## config.mk

```make
export PLATFORM = ihp-sg13g2
export DESIGN_NAME = gold_code_gen_flat
export DESIGN_NICKNAME = d
export VERILOG_FILES = /design/src/rtl/gold_code_if.sv /design/src/rtl/gold_code_gen.sv /design/src/flat_wrapper.sv
export SDC_FILE = /design/constraint.sdc
export NUM_CORES = 1
export LEC_CHECK = 0
export BUFFER_PORTS_ARGS = -buffer_cell sg13g2_buf_2
export CAP_MARGIN = 0
export CORE_MARGIN = 17
export CORE_UTILIZATION = 56
export CTS_BUF_LIST = sg13g2_buf_8 sg13g2_buf_16
export DETAILED_ROUTE_END_ITERATION = 7
export PLACE_DENSITY = 0.81
export SETUP_SLACK_MARGIN = 0.5
export SKIP_LAST_GASP = 1
export SYNTH_ARGS = -nofsm -noshare
export SYNTH_HDL_FRONTEND = slang
export SYNTH_SLANG_ARGS = --single-unit
export TNS_END_PERCENT = 20
```

## constraint.sdc

```tcl
create_clock -name clkin -period 1.26 [get_ports clkin]
set_input_delay 0.252 -clock clkin [delete_from_list [all_inputs] [get_ports clkin]]
set_output_delay 0.252 -clock clkin [all_outputs]
set_load 0.005 [all_outputs]
```

## src/rtl/gold_code_if.sv

```systemverilog
// Control/status bundle for gold_code_gen.
// Macro GOLD_BIPOLAR_EN adds the signed bipolar chip output.
interface gold_code_if #(
    parameter int unsigned N = 6
);
    logic         start;
    logic         stop;
    logic [N-1:0] seed_a;
    logic [N-1:0] seed_b;
    logic [N-1:0] shift_b;
    logic         chip_en;
    logic         busy;
    logic         valid;
    logic         code_gold;
    logic [N-1:0] chip_idx;
    logic         epoch;
`ifdef GOLD_BIPOLAR_EN
    logic signed [1:0] chip_bip;
`endif

    modport master (
        output start, stop, seed_a, seed_b, shift_b, chip_en,
        input  busy, valid, code_gold, chip_idx, epoch
`ifdef GOLD_BIPOLAR_EN
        , input chip_bip
`endif
    );

    modport slave (
        input  start, stop, seed_a, seed_b, shift_b, chip_en,
        output busy, valid, code_gold, chip_idx, epoch
`ifdef GOLD_BIPOLAR_EN
        , output chip_bip
`endif
    );
endinterface

```

## src/rtl/gold_code_gen.sv

```systemverilog
// Gold-code chip generator: two Fibonacci LFSRs with a runtime phase offset on B.
// Macro GOLD_BIPOLAR_EN adds the chip_bip (+1/-1) output.
module gold_code_gen #(
    parameter int unsigned    N      = 6,
    parameter logic [N-1:0]   POLY_A = N'(6'b000011),
    parameter logic [N-1:0]   POLY_B = N'(6'b100111)
) (
    input  logic      clkin,
    input  logic      rst,
    gold_code_if.slave bus
);
    localparam logic [N-1:0] LMax = '1;

    typedef enum logic [1:0] {StIdle, StLoad, StAlign, StRun} state_e;

    state_e       state_q, state_d;
    logic [N-1:0] a_q, a_d, b_q, b_d;
    logic [N-1:0] cnt_q, cnt_d, idx_q, idx_d;
    logic         epoch_q, epoch_d;
    logic         busy_q, valid_q;

    function automatic logic [N-1:0] lfsr_step(input logic [N-1:0] s, input logic [N-1:0] poly);
        return {^(s & poly), s[N-1:1]};
    endfunction

    always_comb begin
        state_d = state_q;
        a_d     = a_q;
        b_d     = b_q;
        cnt_d   = cnt_q;
        idx_d   = idx_q;
        epoch_d = 1'b0;
        unique case (state_q)
            StIdle: begin
                if (bus.start) begin
                    // All-zero state would lock the LFSR; an all-ones offset is a full period.
                    a_d     = (bus.seed_a == '0) ? N'(1) : bus.seed_a;
                    b_d     = (bus.seed_b == '0) ? N'(1) : bus.seed_b;
                    cnt_d   = (bus.shift_b == LMax) ? '0 : bus.shift_b;
                    idx_d   = '0;
                    state_d = StLoad;
                end
            end
            StLoad: begin
                state_d = (cnt_q == '0) ? StRun : StAlign;
            end
            StAlign: begin
                if (bus.stop) begin
                    state_d = StIdle;
                end else begin
                    b_d   = lfsr_step(b_q, POLY_B);
                    cnt_d = cnt_q - N'(1);
                    if (cnt_q == N'(1)) state_d = StRun;
                end
            end
            StRun: begin
                if (bus.stop) begin
                    state_d = StIdle;
                end else if (bus.chip_en) begin
                    a_d = lfsr_step(a_q, POLY_A);
                    b_d = lfsr_step(b_q, POLY_B);
                    if (idx_q == LMax - N'(1)) begin
                        idx_d   = '0;
                        epoch_d = 1'b1;
                    end else begin
                        idx_d = idx_q + N'(1);
                    end
                end
            end
            default: state_d = StIdle;
        endcase
    end

    always_ff @(posedge clkin or posedge rst) begin
        if (rst) begin
            state_q <= StIdle;
            a_q     <= '0;
            b_q     <= '0;
            cnt_q   <= '0;
            idx_q   <= '0;
            epoch_q <= 1'b0;
            busy_q  <= 1'b0;
            valid_q <= 1'b0;
        end else begin
            state_q <= state_d;
            a_q     <= a_d;
            b_q     <= b_d;
            cnt_q   <= cnt_d;
            idx_q   <= idx_d;
            epoch_q <= epoch_d;
            busy_q  <= (state_d != StIdle);
            valid_q <= (state_d == StRun);
        end
    end

    assign bus.busy      = busy_q;
    assign bus.valid     = valid_q;
    // Gated so stale LFSR contents after stop never appear as a chip.
    assign bus.code_gold = valid_q & (a_q[0] ^ b_q[0]);
    assign bus.chip_idx  = idx_q;
    assign bus.epoch     = epoch_q;

`ifdef GOLD_BIPOLAR_EN
    assign bus.chip_bip = !valid_q ? 2'sb00 : ((a_q[0] ^ b_q[0]) ? 2'sb11 : 2'sb01);
`endif
endmodule

```

## src/flat_wrapper.sv

```systemverilog
// flat-port wrapper written by rule: the top's interface ports become plain ports
module gold_code_gen_flat 
#(
    parameter int unsigned    N      = 6,
    parameter logic [N-1:0]   POLY_A = N'(6'b000011),
    parameter logic [N-1:0]   POLY_B = N'(6'b100111)
)
  (clkin, rst, bus_start, bus_stop, bus_seed_a, bus_seed_b, bus_shift_b, bus_chip_en, bus_busy, bus_valid, bus_code_gold, bus_chip_idx, bus_epoch);
  gold_code_if #(.N(N)) bus_i ();
  input  logic clkin;
  input  logic rst;
  input wire logic [$bits(bus_i.start)-1:0] bus_start;
  input wire logic [$bits(bus_i.stop)-1:0] bus_stop;
  input wire logic [$bits(bus_i.seed_a)-1:0] bus_seed_a;
  input wire logic [$bits(bus_i.seed_b)-1:0] bus_seed_b;
  input wire logic [$bits(bus_i.shift_b)-1:0] bus_shift_b;
  input wire logic [$bits(bus_i.chip_en)-1:0] bus_chip_en;
  output wire logic [$bits(bus_i.busy)-1:0] bus_busy;
  output wire logic [$bits(bus_i.valid)-1:0] bus_valid;
  output wire logic [$bits(bus_i.code_gold)-1:0] bus_code_gold;
  output wire logic [$bits(bus_i.chip_idx)-1:0] bus_chip_idx;
  output wire logic [$bits(bus_i.epoch)-1:0] bus_epoch;
  assign bus_i.start = bus_start;
  assign bus_i.stop = bus_stop;
  assign bus_i.seed_a = bus_seed_a;
  assign bus_i.seed_b = bus_seed_b;
  assign bus_i.shift_b = bus_shift_b;
  assign bus_i.chip_en = bus_chip_en;
  assign bus_busy = bus_i.busy;
  assign bus_valid = bus_i.valid;
  assign bus_code_gold = bus_i.code_gold;
  assign bus_chip_idx = bus_i.chip_idx;
  assign bus_epoch = bus_i.epoch;
  gold_code_gen #(.N(N), .POLY_A(POLY_A), .POLY_B(POLY_B)) u_core (.clkin(clkin), .rst(rst), .bus(bus_i));
endmodule
```

## ihp-sg13g2_excerpts/config.mk

```make
# Some lines of ihp-sg13g2/config.mk
# A value set with ?= is a default, which the design's own settings replace.
export DONT_USE_CELLS += \
sg13g2_lgcp_1 \
sg13g2_sighold \
sg13g2_slgcp_1 \
sg13g2_dfrbp_2
export IO_PLACER_V ?= Metal2
export IO_PLACER_H ?= Metal3
export MIN_ROUTING_LAYER    ?= Metal2
export MAX_ROUTING_LAYER    ?= Metal5
```

## ihp-sg13g2_excerpts/tech.lef

```lef
# Some lines of ihp-sg13g2/lef/sg13g2_tech.lef
LAYER Metal2
  TYPE ROUTING ;
  DIRECTION VERTICAL ;
  PITCH 0.48 ;
  WIDTH 0.20 ;
END Metal2
LAYER Metal3
  TYPE ROUTING ;
  DIRECTION HORIZONTAL ;
  PITCH 0.42 ;
  WIDTH 0.20 ;
END Metal3
LAYER Metal4
  TYPE ROUTING ;
  DIRECTION VERTICAL ;
  PITCH 0.48 ;
  WIDTH 0.20 ;
END Metal4
LAYER Metal5
  TYPE ROUTING ;
  DIRECTION HORIZONTAL ;
  PITCH 0.42 ;
  WIDTH 0.20 ;
END Metal5
# Some lines of ihp-sg13g2/lef/sg13g2_stdcell.lef
SITE CoreSite
  CLASS CORE ;
  SIZE 0.48 BY 3.78 ;
END CoreSite
```

## ihp-sg13g2_excerpts/setRC.tcl

```tcl
# Some lines of ihp-sg13g2/setRC.tcl
# Resistance in kohm and capacitance in pF, per um of wire. Final timing uses extracted values instead.
set_layer_rc -layer Metal2 -resistance 2.53519E-03 -capacitance 1.69121E-04
set_layer_rc -layer Metal3 -resistance 1.54329E-03 -capacitance 1.82832E-04
set_layer_rc -layer Metal4 -resistance 6.31424E-04 -capacitance 1.66454E-04
set_layer_rc -layer Metal5 -resistance 6.84051E-04 -capacitance 8.57431E-05
set_wire_rc -signal -resistance 2.07259E-03 -capacitance 1.73072E-04
set_wire_rc -clock -resistance 2.48603E-03 -capacitance 1.44812E-04
```

## ihp-sg13g2_excerpts/cells.lib

```liberty
/* Parts of the Liberty data used for synthesis and timing (excerpt, values as in the source). It
   holds, for a selection of cell families, the type with the most total area after synthesis (run
   1). It also covers part of the worst setup path after layout (run 1). Delay tables are given for
   some arcs of that path. The other tables are samples, cut to their first index points. Everything
   else is left out. */
/* ihp-sg13g2/lib/sg13g2_stdcell_typ_1p20V_25C.lib */
library (sg13g2_stdcell_typ_1p20V_25C) {
  delay_model : table_lookup;
  capacitive_load_unit (1,pf);
  leakage_power_unit : "1pW";
  time_unit : "1ns";
  voltage_unit : "1V";
  input_threshold_pct_fall : 50;
  input_threshold_pct_rise : 50;
  nom_temperature : 25;
  nom_voltage : 1.2;
  output_threshold_pct_fall : 50;
  output_threshold_pct_rise : 50;
  slew_lower_threshold_pct_fall : 20;
  slew_lower_threshold_pct_rise : 20;
  slew_upper_threshold_pct_fall : 80;
  slew_upper_threshold_pct_rise : 80;
  operating_conditions (sg13g2_stdcell_typ_1p20V_25C) {
    process : 1;
    temperature : 25;
    voltage : 1.2;
  }
  power_lut_template (POWER_7x7ds1) {
    variable_1 : input_transition_time;
    variable_2 : total_output_net_capacitance;
  }
  lu_table_template (TIMING_DELAY_7x7ds1) {
    variable_1 : input_net_transition;
    variable_2 : total_output_net_capacitance;
  }
  power_lut_template (passive_POWER_7x1ds1) {
    variable_1 : input_transition_time;
  }
  cell (sg13g2_a21oi_1) {
    area : 9.072;
    cell_leakage_power : 114.477;
    pin (Y) {
      direction : "output";
      function : "!((A1*A2)+B1)";
      max_capacitance : 0.3;
    }
    pin (A1) {
      direction : "input";
      capacitance : 0.00301392;
    }
    pin (A2) {
      direction : "input";
      capacitance : 0.00304949;
    }
    pin (B1) {
      direction : "input";
      capacitance : 0.00287829;
    }
  }
  cell (sg13g2_and2_2) {
    area : 10.8864;
    pin (X) {
      direction : "output";
      function : "(A*B)";
      max_capacitance : 0.6;
      timing () {
        related_pin : "B";
        timing_sense : positive_unate;
        timing_type : combinational;
        cell_fall (TIMING_DELAY_7x7ds1) {
          index_1 ("0.0186, 0.0966, 0.174, 0.3294, 0.6408, 1.263, 2.5074");
          index_2 ("0.001, 0.0468, 0.078, 0.1296, 0.216, 0.36, 0.6");
          values ( \
            "0.074497, 0.139171, 0.174708, 0.232381, 0.328443, 0.488032, 0.753832", \
            "0.114146, 0.179688, 0.215261, 0.273043, 0.369015, 0.528655, 0.794549", \
            "0.142229, 0.209803, 0.245501, 0.303353, 0.399345, 0.559058, 0.824932", \
            "0.18397, 0.255724, 0.29167, 0.349391, 0.445371, 0.605014, 0.870596", \
            "0.242549, 0.323511, 0.359714, 0.41697, 0.512888, 0.672195, 0.937362", \
            "0.315957, 0.410957, 0.44954, 0.508176, 0.602222, 0.761617, 1.02617", \
            "0.411332, 0.526276, 0.568827, 0.629233, 0.725502, 0.883789, 1.14748" \
          );
        }
      }
    }
    pin (A) {
      direction : "input";
      capacitance : 0.00253864;
    }
    pin (B) {
      direction : "input";
      capacitance : 0.00255322;
    }
  }
  cell (sg13g2_buf_8) {
    area : 23.5872;
    cell_leakage_power : 692.69;
    pin (X) {
      direction : "output";
      function : "A";
      max_capacitance : 2.4;
    }
    pin (A) {
      direction : "input";
      capacitance : 0.00856578;
    }
  }
  cell (sg13g2_dfrbpq_1) {
    area : 48.9888;
    cell_leakage_power : 510.516;
    pin (Q) {
      direction : "output";
      function : "IQ";
      max_capacitance : 0.3;
    }
    pin (CLK) {
      direction : "input";
      capacitance : 0.00276968;
      internal_power () {
        rise_power (passive_POWER_7x1ds1) {
          index_1 ("0.0186, 0.0966");
          values ( \
            "0.0110468, 0.0106605" \
          );
        }
      }
    }
    pin (D) {
      direction : "input";
      capacitance : 0.00141962;
    }
    pin (RESET_B) {
      direction : "input";
      capacitance : 0.00508666;
    }
    ff (IQ,IQN) {
      clear : "RESET_B'";
      clocked_on : "CLK";
      next_state : "D";
    }
  }
  cell (sg13g2_mux2_1) {
    area : 18.144;
    cell_leakage_power : 246.339;
    pin (X) {
      direction : "output";
      function : "(!S*A0)+(S*A1)";
      max_capacitance : 0.3;
      internal_power () {
        related_pin : "S";
        rise_power (POWER_7x7ds1) {
          index_1 ("0.0186, 0.0966");
          index_2 ("0.001, 0.0234, 0.039");
          values ( \
            "0.00907677, 0.00945737, 0.00948487", \
            "0.00898543, 0.00934673, 0.00940513" \
          );
        }
      }
    }
    pin (A0) {
      direction : "input";
      capacitance : 0.00278055;
    }
    pin (A1) {
      direction : "input";
      capacitance : 0.00288461;
    }
    pin (S) {
      direction : "input";
      capacitance : 0.00505031;
    }
  }
  cell (sg13g2_o21ai_1) {
    area : 9.072;
    cell_leakage_power : 126.64;
    pin (Y) {
      direction : "output";
      function : "!((A1+A2)*B1)";
      max_capacitance : 0.3;
    }
    pin (A1) {
      direction : "input";
      capacitance : 0.00337155;
    }
    pin (A2) {
      direction : "input";
      capacitance : 0.0033406;
    }
    pin (B1) {
      direction : "input";
      capacitance : 0.00320963;
    }
  }
  cell (sg13g2_or2_1) {
    area : 9.072;
    pin (X) {
      direction : "output";
      function : "(A+B)";
      max_capacitance : 0.3;
      timing () {
        related_pin : "B";
        timing_sense : positive_unate;
        timing_type : combinational;
        cell_fall (TIMING_DELAY_7x7ds1) {
          index_1 ("0.0186, 0.0966, 0.174, 0.3294, 0.6408, 1.263, 2.5074");
          index_2 ("0.001, 0.0234, 0.039, 0.0648, 0.108, 0.18, 0.3");
          values ( \
            "0.0860163, 0.150795, 0.186651, 0.244755, 0.340859, 0.500857, 0.767174", \
            "0.117977, 0.183621, 0.219802, 0.277703, 0.373874, 0.533891, 0.800031", \
            "0.140645, 0.207804, 0.244218, 0.302437, 0.398807, 0.558768, 0.825166", \
            "0.173712, 0.24389, 0.280525, 0.338969, 0.435678, 0.595908, 0.862273", \
            "0.219241, 0.296161, 0.333912, 0.39195, 0.488291, 0.648049, 0.914875", \
            "0.278542, 0.368128, 0.406942, 0.465618, 0.561354, 0.720658, 0.987016", \
            "0.355177, 0.464747, 0.507278, 0.568846, 0.667107, 0.827075, 1.09223" \
          );
        }
      }
    }
    pin (A) {
      direction : "input";
      capacitance : 0.00246875;
    }
    pin (B) {
      direction : "input";
      capacitance : 0.00229712;
    }
  }
}
```

=== The excerpt's cells in the synthesized netlist (run 1) ===
{| class="wikitable"
|+ Instances and area
! cell type !! count !! area (um2)
|-
| dfrbpq_1 || 29 || 1420.7
|-
| mux2_1 || 19 || 344.7
|-
| a21oi_1 || 14 || 127.0
|-
| buf_8 || 5 || 117.9
|-
| o21ai_1 || 12 || 108.9
|-
| or2_1 || 3 || 27.2
|-
| types not in the excerpt (24) || 94 || 928.9
|-
| total || 176 || 3075.3
|}

=== Cell delays on the worst setup path of the routed design (run 1) ===
Extracted parasitics: loads include the wires, and delays are computed at the effective capacitance, not at the whole load.

* Path kind: register to register
* Launch clock arrival: 0.1661 ns

{| class="wikitable"
|+ Arcs
! cell type !! pins !! transitions !! wire delay to the input (ns) !! input transition (ns) !! output load (pF) !! cell delay (ns) !! output arrival (ns)
|-
| dfrbpq_2 || CLK -> Q || rise -> fall || 0.0000 || 0.0246 || 0.0229 || 0.1993 || 0.3654
|-
| buf_8 || A -> X || fall -> fall || 0.0003 || 0.0476 || 0.0387 || 0.0900 || 0.4558
|-
| or2_1 || B -> X || fall -> fall || 0.0006 || 0.0299 || 0.0080 || 0.1109 || 0.5673
|-
| and2_2 || B -> X || fall -> fall || 0.0000 || 0.0411 || 0.0112 || 0.1003 || 0.6677
|-
| a21oi_2 || B1 -> Y || fall -> rise || 0.0001 || 0.0324 || 0.0325 || 0.1399 || 0.8077
|-
| mux2_1 || S -> X || rise -> fall || 0.0002 || 0.1556 || 0.0042 || 0.1978 || 1.0057
|}

* Arrival: 1.0057 ns
* Required time: 1.3058 ns
* Path slack: 0.3000 ns

==> metrics.cfg, run 1 <==
[run_status]
status=completed

[placed_design]
dp_slack_ns=0.144
port_buffers=32
place_hpwl_um=4210
place_congestion=0.471
dp_cells=213

[die]
core_um2=5270
placementRows=19
die_h_um=108
pin_count=33
tap-cell-count=0
die_x_um=108
dieArea_um2=11700
initial_core_util=0.583

[synth]
syn_inst=176
synth_area_per_cell_um2=17.5
netlist_area_um2=3080
syn_nets=199
yosysSeqAreaShare=0.462
ys_types=30
netlist_top_cells_area=dfrbpq_1, mux2_1, a21oi_1, buf_8, o21ai_1
yosys_warnings=1
yosysTopAreaCell=dfrbpq_1
ys_ff_latch=29
synth.top_cell.area_share=0.462

[global_routing]
metal2_usage=0.209
grt_pass1_wl_um=9490
grt_pass1_vias=1534
grt_busiest_layer=Metal2
gr-total-overflow=0
grt_use_metal4=0.00447
antenna_found_initial=0
grt_usage=0.0730
metal3_usage=0.0953
grt_max_degree=9

[routing]
vias=1537
drt-initial-drc-count=72
dr_wl_metal4_um=378
routed_wirelength_um=5840
dr_wl_metal3_um=2180
remaining_drc_errors=0
ant_nets=0
drt-metal2-wl_um=3280
drt_first_pass_iters=4
wl_per_cell_um=24.1
routed_via_density=6.35

[sta]
final_hold_viol_count=0
fmax_mhz=1040
setup-tns-final_ns=0
worst_slew_pin_slew_ns=0.249
rsz0062_at_grt=yes
maxSlewViolCount=0
drv_fanout=0
finClkSkew_ns=0.00200
fin_crit_ns=0.960
layout_worst_path_cycle_share=0.762
slew_headroom=0.901
setup_violations=0
layout_setup_ws_ns=0.300

[cts]
htree_levels=3
clock_latency_ns=0.17
cts_tree=built
cts_root_buf=buf_8
cts_buffer_depth=2
cts_hold_buf=0
cts_made_buffers=9
clock-sinks=29
clk_pin_slew_worst_paths_ns=0.03

[finish]
fin_cells=242
drive_above_1_share=0.256
num_antenna_cells=0
area_growth_pct=22.6
n_fill_cell=231
nets=264
layout_common_cells=buf_2, dfrbpq_1, buf_1, mux2_1
layout_commonest_cell=buf_2

[critical_path]
crit_type=flop to flop
r2r_cells=5
required_ns=1.31
reg2reg_slack_ns=0.30
worstSetupStartpointType=flop
critPathMaxFanout=8
crit_path_end_kind=flop
r2r_end=u_core.b_q[3]
cp_data_arrival_time_ns=1.01
r2r_start=u_core.state_q[1]

[min_path]
holdPathEnd=u_core.cnt_q[0]
min_from=bus_shift_b[0]
whs_path_depth=3
hold_path_class=input port to flop

[power]
p_per_area_nw_per_um2=1110
peakVddDrop_mv=11.5
power.leakage_nw=123

[job]
max-cap-violations=0

critical path, cell delays in order (launching register included):
cell,delay (ns)
dfrbpq_2,0.20
buf_8,0.09
or2_1,0.11
and2_2,0.10
a21oi_2,0.14
mux2_1,0.20
flip-flops by register name, indices dropped and copies added, names as in the netlist:
name,cells
u_core.state_q,2
u_core.b_q,6
u_core.a_q,6
u_core.cnt_q,6
u_core.bus.valid,1
u_core.bus.chip_idx,6
u_core.bus.busy,1
u_core.bus.epoch,1
cells in the mapped netlist:
master / count
dfrbpq_1: 29
mux2_1: 19
a21oi_1: 14
nand2_1: 12
o21ai_1: 12
nor2_1: 11
nand4_1: 9
nand3_1: 7
nor2b_1: 7
and2_1: 6
inv_1: 6
buf_8: 5
and3_1: 4
a21o_1: 3
a221oi_1: 3
and4_1: 3
nand2b_1: 3
nor3_1: 3
or2_1: 3
a22oi_1: 2
buf_4: 2
nor4_1: 2
or4_1: 2
xnor2_1: 2
xor2_1: 2
a21oi_2: 1
buf_2: 1
nand2_2: 1
nand3b_1: 1
or3_1: 1
stage by stage:
stage,hold slack [ns],util,total power [mW],instance area [um2]
detailed placement,0.286,0.628,3.11,3310
finish,0.278,0.715,4.19,3770
floorplan,0.263,-,2.96,3100
global route,0.282,0.715,4.44,3770
global placement,0.277,0.628,3.06,3310
CTS,0.273,0.707,4.14,3730
final cells by class:
class | count | area [um2] | share of cell area
clock buffers | 9 | 212 | 0.0563
clock inverters | 3 | 16.3 | 0.00433
inverters | 6 | 34.5 | 0.00914
multi-input cells | 133 | 1490 | 0.395
flip-flops and latches | 29 | 1420 | 0.378
repair buffers | 62 | 593 | 0.157
worst max path at each step:
stage	start	slack, ns	to	depth (start not counted)
floorplan	bus_stop	0.30	u_core.b_q[0]	6
detailed placement	u_core.state_q[1]	0.14	u_core.bus.chip_idx[0]	6
CTS	u_core.state_q[1]	0.30	u_core.b_q[3]	5
global placement	u_core.state_q[1]	0.19	u_core.cnt_q[0]	6
finish	u_core.state_q[1]	0.30	u_core.b_q[3]	5
global route	u_core.state_q[1]	0.25	u_core.b_q[3]	5
repair_timing:
item / 4_1_cts / 5_1_grt
resized for setup: 16 / 5
pin swaps: 8 / 9
setup buffers: 15 / 2
setup endpoints to repair: 30 / 33
power by group:
part | internal, mW | switching, mW | total (mW)
clock | 0.529 | 0.270 | 0.800
combinational | 0.798 | 0.622 | 1.42
sequential | 1.77 | 0.202 | 1.97
total | 3.09 | 1.09 | 4.19
cell families after synthesis:
| group | Yosys count | synth area share |
|---|---|---|
| buffers and inverters | 14 | 0.0614 |
| DFF | 29 | 0.462 |
| and+or+nand+nor | 75 | 0.231 |
| xor gates and xnor gates | 4 | 0.0189 |
| muxes | 19 | 0.112 |
| AOI/OAI and AO/OA | 35 | 0.115 |
layer usage:
layer / part of all wire / vias to the layer above
Metal5: 0 / -
Metal4: 0.065 / 0
Metal3: 0.37 / 57
Metal2: 0.56 / 693
Metal1: - / 787
(Power assumes the default switching activity.)
==> run 2: changes to the inputs <==
--- a/config.mk
+++ b/config.mk
@@ -5,13 +5,14 @@
 export SDC_FILE = /design/constraint.sdc
 export NUM_CORES = 1
 export LEC_CHECK = 0
+export ABC_AREA = 1
 export BUFFER_PORTS_ARGS = -buffer_cell sg13g2_buf_2
 export CAP_MARGIN = 0
 export CORE_MARGIN = 17
-export CORE_UTILIZATION = 56
+export CORE_UTILIZATION = 50
 export CTS_BUF_LIST = sg13g2_buf_8 sg13g2_buf_16
 export DETAILED_ROUTE_END_ITERATION = 7
-export PLACE_DENSITY = 0.81
+export PLACE_DENSITY = 0.77
 export SETUP_SLACK_MARGIN = 0.5
 export SKIP_LAST_GASP = 1
 export SYNTH_ARGS = -nofsm -noshare
==> constraint.sdc (replaced) <==
create_clock -name clkin -period 0.85 [get_ports clkin]
set_input_delay 0.17 -clock clkin [delete_from_list [all_inputs] [get_ports clkin]]
set_output_delay 0.17 -clock clkin [all_outputs]
set_load 0.005 [all_outputs]
==> metrics.cfg, run 2 <==
[critical_path]
r2r_start=u_core.state_q[1]
cpPeakStageDelay_ns=0.23
worstSetupStartpointType=flop
required_ns=0.89
reg2reg_slack_ns=-0.08
crit_type=flop to flop
slowest_stage=dfrbpq_2
path_buf_inv=1
critPathMaxFanout=7
crit_chain=nand2_2 -> nor2_2 -> nand2_2 -> nand2_2 -> buf_2 -> nand2_1 -> a22oi_1
crit_path_end_kind=flop
cp_top_family=simple AND/OR/NAND/NOR gates
cp_data_arrival_time_ns=0.97
r2r_cells=7
cp_common_cell=nand2_2
r2r_end=u_core.bus.chip_idx[2]

[synth]
syn_nets=244
synth-xor-area-share=0.0288
yosysMostFrequentCell=nand2_1
ys_types=21
yosysSeqAreaShare=0.470
yosysTopAreaCell=dfrbpq_1
netlist_top_cells_area=dfrbpq_1, nand2_1, o21ai_1, a21oi_1, nor2_1
syn_inst=221
synth-simple-area-share=0.278
synth_compound_area_frac=0.139
synth.top_cell.area_share=0.470
synth_area_per_cell_um2=13.7
synth_comb_area_leader=simple AND/OR/NAND/NOR gates
netlist_area_um2=3020
synthMuxAreaShare=0
yosys_warnings=1
ys_ff_latch=29
synth_common_cells=nand2_1, dfrbpq_1, o21ai_1, inv_1, nor2_1
synth_ff_type=dfrbpq_1

[cts]
cts_made_buffers=9
clk_pin_slew_worst_paths_ns=0.03
cts_buffer_depth=2
htree_levels=3
cts_tree=built
clock-sinks=29
cts_hold_buf=0
clock_latency_ns=0.17
cts_root_buf=buf_8

[min_path]
holdPathEnd=u_core.cnt_q[0]
hold_path_class=input port to flop
min_from=bus_shift_b[0]
whs_path_depth=3

[sta]
setup-tns-final_ns=-1.23
maxSlewViolCount=0
layout_worst_path_cycle_share=1.10
worst_slew_pin_slew_ns=0.191
fin_crit_ns=0.931
fmax_mhz=1070
rsz0062_at_grt=yes
fin_hold_ws_ns=0.233
finClkSkew_ns=0.00330
slew_headroom=0.924
layout_setup_ws_ns=-0.0812
drv_fanout=0
setup_violations=24
final_hold_viol_count=0

[placed_design]
dp_cells=289
port_buffers=32
place_hpwl_um=4290
dp_slack_ns=-0.0950
place_congestion=0.507
place_area_um2=3600

[finish]
layout_commonest_cell=nand2_1
num_antenna_cells=0
layout_common_cells=nand2_1, buf_2, buf_1, inv_1, o21ai_1
n_fill_cell=314
fin_area_um2=3900
drive_above_1_share=0.247
area_growth_pct=29.1
post-route-util=0.668
fin_cells=308
nets=326

[routing]
routed_via_density=5.21
drt-initial-drc-count=132
dr_wl_metal3_um=2320
drt-metal2-wl_um=3130
ant_nets=0
routed_wirelength_um=5550
remaining_drc_errors=0
drt_first_pass_iters=4
vias=1604
dr_wl_metal4_um=105
wl_per_cell_um=18.0

[global_routing]
grt_max_degree=9
grt_pass1_vias=1668
grt_usage=0.0679
gr-total-overflow=0
antenna_found_initial=0
grt_pass1_wl_um=9270

[die]
initial_core_util=0.517
pin_count=33
placementRows=20
dieArea_um2=12500
die_h_um=112
die_x_um=112
tap-cell-count=0
core_um2=5840

[job]
max-cap-violations=0

[run_status]
violations=setup timing
status=finished with violations

[power]
total_power_mw=5.99
power.leakage_nw=143
peakVddDrop_mv=15.9
p_per_area_nw_per_um2=1530

[run 2: cell types whose count changed in the layout (fill, tap and decap cells not counted), sizes merged, moves of 14 or more]
cell / delta
buf: +14
o21ai: +16
mux2: -19
nand2: +47
inv: +26
[run 2: timing repair]
action                     CTS  global route
pin swaps                   13             2
resized for setup            8             0
hold endpoints to repair     0             0
setup endpoints to repair   68            68
setup buffers                3             0
[run 2: metal layers]
layer / global-route usage / vias to the layer above / share of wire
Metal5: 0 / - / 0
Metal4: 0 / 0 / 0.019
Metal3: 0.0982 / 15 / 0.42
Metal2: 0.184 / 689 / 0.56
Metal1: - / 900 / -
[run 2: report_power, final]
part / switching, mW / internal (mW)
Combinational: 1.06 / 0.822
Clock: 0.439 / 0.800
Sequential: 0.237 / 2.63
[run 2: kinds of logic (layout without fill, tap and decap cells)]
family | Yosys count | after routing
AOI/OAI and AO/OA | 46 | 46
buffers and inverters | 33 | 120
xor gates and xnor gates | 6 | 6
DFF | 29 | 29
and+or+nand+nor | 107 | 107
[run 2: how the worst max path moves through the flow]
| stage | start | endpoint | slack [ns] | cells past startpoint |
|---|---|---|---|---|
| after floorplan | u_core.state_q[1] | u_core.cnt_q[2] | -0.05 | 5 |
| final | u_core.state_q[1] | u_core.bus.chip_idx[2] | -0.08 | 7 |
| after detailed placement | u_core.state_q[0] | u_core.cnt_q[2] | -0.09 | 5 |
| after global routing | u_core.state_q[1] | u_core.cnt_q[2] | -0.16 | 5 |
| after CTS | u_core.state_q[1] | u_core.cnt_q[2] | -0.07 | 5 |
| after global placement | bus_start | u_core.cnt_q[5] | -0.06 | 9 |
[run 2: area by class of cell]
cell class,count,area (um2),area share
flip-flops and latches,29,1420,0.365
multi-input cells,159,1410,0.361
inverters,28,165,0.0423
clock buffers,9,212,0.0544
clock inverters,7,38.1,0.00977
repair buffers,76,653,0.167
[run 2: tightest hold or removal path: stages]
cell and delay [ns]:
buf_2 0.06, a21oi_1 0.08, o21ai_1 0.06
==> run 3: changes to the inputs <==
--- a/config.mk
+++ b/config.mk
@@ -13,6 +13,7 @@
 export CTS_BUF_LIST = sg13g2_buf_8 sg13g2_buf_16
 export DETAILED_ROUTE_END_ITERATION = 7
 export PLACE_DENSITY = 0.77
+export RECOVER_POWER = 25
 export SETUP_SLACK_MARGIN = 0.5
 export SKIP_LAST_GASP = 1
 export SYNTH_ARGS = -nofsm -noshare
==> metrics.cfg, run 3 (synthesis gave the netlist of run 2 again) <==
[power]
power.leakage_nw=144
peakVddDrop_mv=15.8
p_per_area_nw_per_um2=1540

[sta]
drv_fanout=0
fin_hold_ws_ns=0.233
layout_worst_path_cycle_share=1.10
fmax_mhz=1070
rsz0062_at_grt=yes
setup-tns-final_ns=-1.27
layout_setup_ws_ns=-0.0818
final_hold_viol_count=0
setup_violations=24
maxSlewViolCount=0
slew_headroom=0.916
worst_slew_pin_slew_ns=0.210
fin_crit_ns=0.932
finClkSkew_ns=0.00330

[die]
die_h_um=112
initial_core_util=0.517
pin_count=33
dieArea_um2=12500
placementRows=20
core_um2=5840
die_x_um=112
tap-cell-count=0

[finish]
drive_above_1_share=0.240
nets=326
n_fill_cell=314
layout_common_cells=nand2_1, buf_2, buf_1, inv_1, o21ai_1
layout_commonest_cell=nand2_1
num_antenna_cells=0
area_growth_pct=28.8
fin_cells=308
post-route-util=0.666

[global_routing]
grt_max_degree=9
grt_usage=0.0679
metal2_usage=0.184
grt_busiest_layer=Metal2
grt_pass1_vias=1668
grt_pass1_wl_um=9270
metal3_usage=0.0982
gr-total-overflow=0
antenna_found_initial=0
grt_use_metal4=0

[min_path]
min_from=bus_shift_b[0]
hold_path_class=input port to flop

[placed_design]
port_buffers=32
dp_cells=289
place_hpwl_um=4290
dp_slack_ns=-0.0950
place_congestion=0.507

[cts]
clock_latency_ns=0.17
cts_buffer_depth=2
clk_pin_slew_worst_paths_ns=0.03
clock-sinks=29
htree_levels=3
cts_hold_buf=0
cts_made_buffers=9
cts_root_buf=buf_8
cts_tree=built

[critical_path]
worstSetupStartpointType=flop
crit_path_end_kind=flop
r2r_start=u_core.state_q[1]
required_ns=0.89
crit_type=flop to flop
cp-startpoint=u_core.state_q[1]
critPathMaxFanout=7
cp_data_arrival_time_ns=0.97

[job]
max-cap-violations=0

[routing]
routed_via_density=5.22
remaining_drc_errors=0
drt_first_pass_iters=4
drt-initial-drc-count=127
wl_per_cell_um=18.0
ant_nets=0
routed_wirelength_um=5560
vias=1608

[run_status]
status=finished with violations
violations=setup timing

[run 3: cell count changes in the layout (fill, tap and decap cells not counted)]
| cell | before | now |
|---|---|---|
| buf_1 | 34 | 36 |
| buf_2 | 39 | 38 |
| buf_4 | 2 | 1 |
[run 3: area by class of cell]
cell class	count	area [um2]	share of cell area
clock buffers	9	212	0.0545
flip-flops and latches	29	1420	0.366
multi-input cells	159	1410	0.362
inverters	28	165	0.0424
repair buffers	76	644	0.166
clock inverters	7	38.1	0.00979
[run 3: critical path, stage by stage, from the launching register on]
cell and delay (ns):
dfrbpq_2 0.23, nand2_2 0.09, nor2_2 0.09, nand2_2 0.06, nand2_2 0.05, buf_2 0.12, nand2_1 0.08, a22oi_1 0.08
[run 3: what timing repair did]
| action | CTS | global route |
|---|---|---|
| gates resized for setup | 8 | 0 |
| pin swaps | 13 | 2 |
| setup endpoints to repair | 68 | 68 |
| setup buffers | 3 | 0 |
[run 3: final timing paths]
check | slack [ns] | to | cells past startpoint
min in group asynchronous | 0.34 | u_core.state_q[1] | 2
worst min-delay path | 0.23 | u_core.cnt_q[0] | 3
worst min register to register | 0.29 | u_core.a_q[4] | 2
worst max register to register | -0.08 | u_core.bus.chip_idx[2] | 7
worst max-delay path | -0.08 | u_core.bus.chip_idx[2] | 7
max in group asynchronous | 0.23 | u_core.b_q[4] | 3
[run 3: through the flow]
stage | instance area, um2 | power, mW
CTS | 3900 | 6.01
global route | 3890 | 6.37
global placement | 3600 | 4.62
detailed placement | 3600 | 4.69
floorplan | 3070 | 4.13
finish | 3890 | 5.98
[run 3: power breakdown]
| group | internal [mW] | switching [mW] | total, mW |
|---|---|---|---|
| clock network | 0.800 | 0.439 | 1.24 |
| registers | 2.63 | 0.237 | 2.87 |
| logic | 0.820 | 1.05 | 1.87 |
[run 3: routing by layer]
| metal | share of wire | up-vias | wire (um) |
|---|---|---|---|
| Metal1 | - | 900 | - |
| Metal2 | 0.56 | 693 | 3130 |
| Metal3 | 0.42 | 15 | 2320 |
| Metal4 | 0.019 | 0 | 105 |
| Metal5 | 0 | - | 0 |
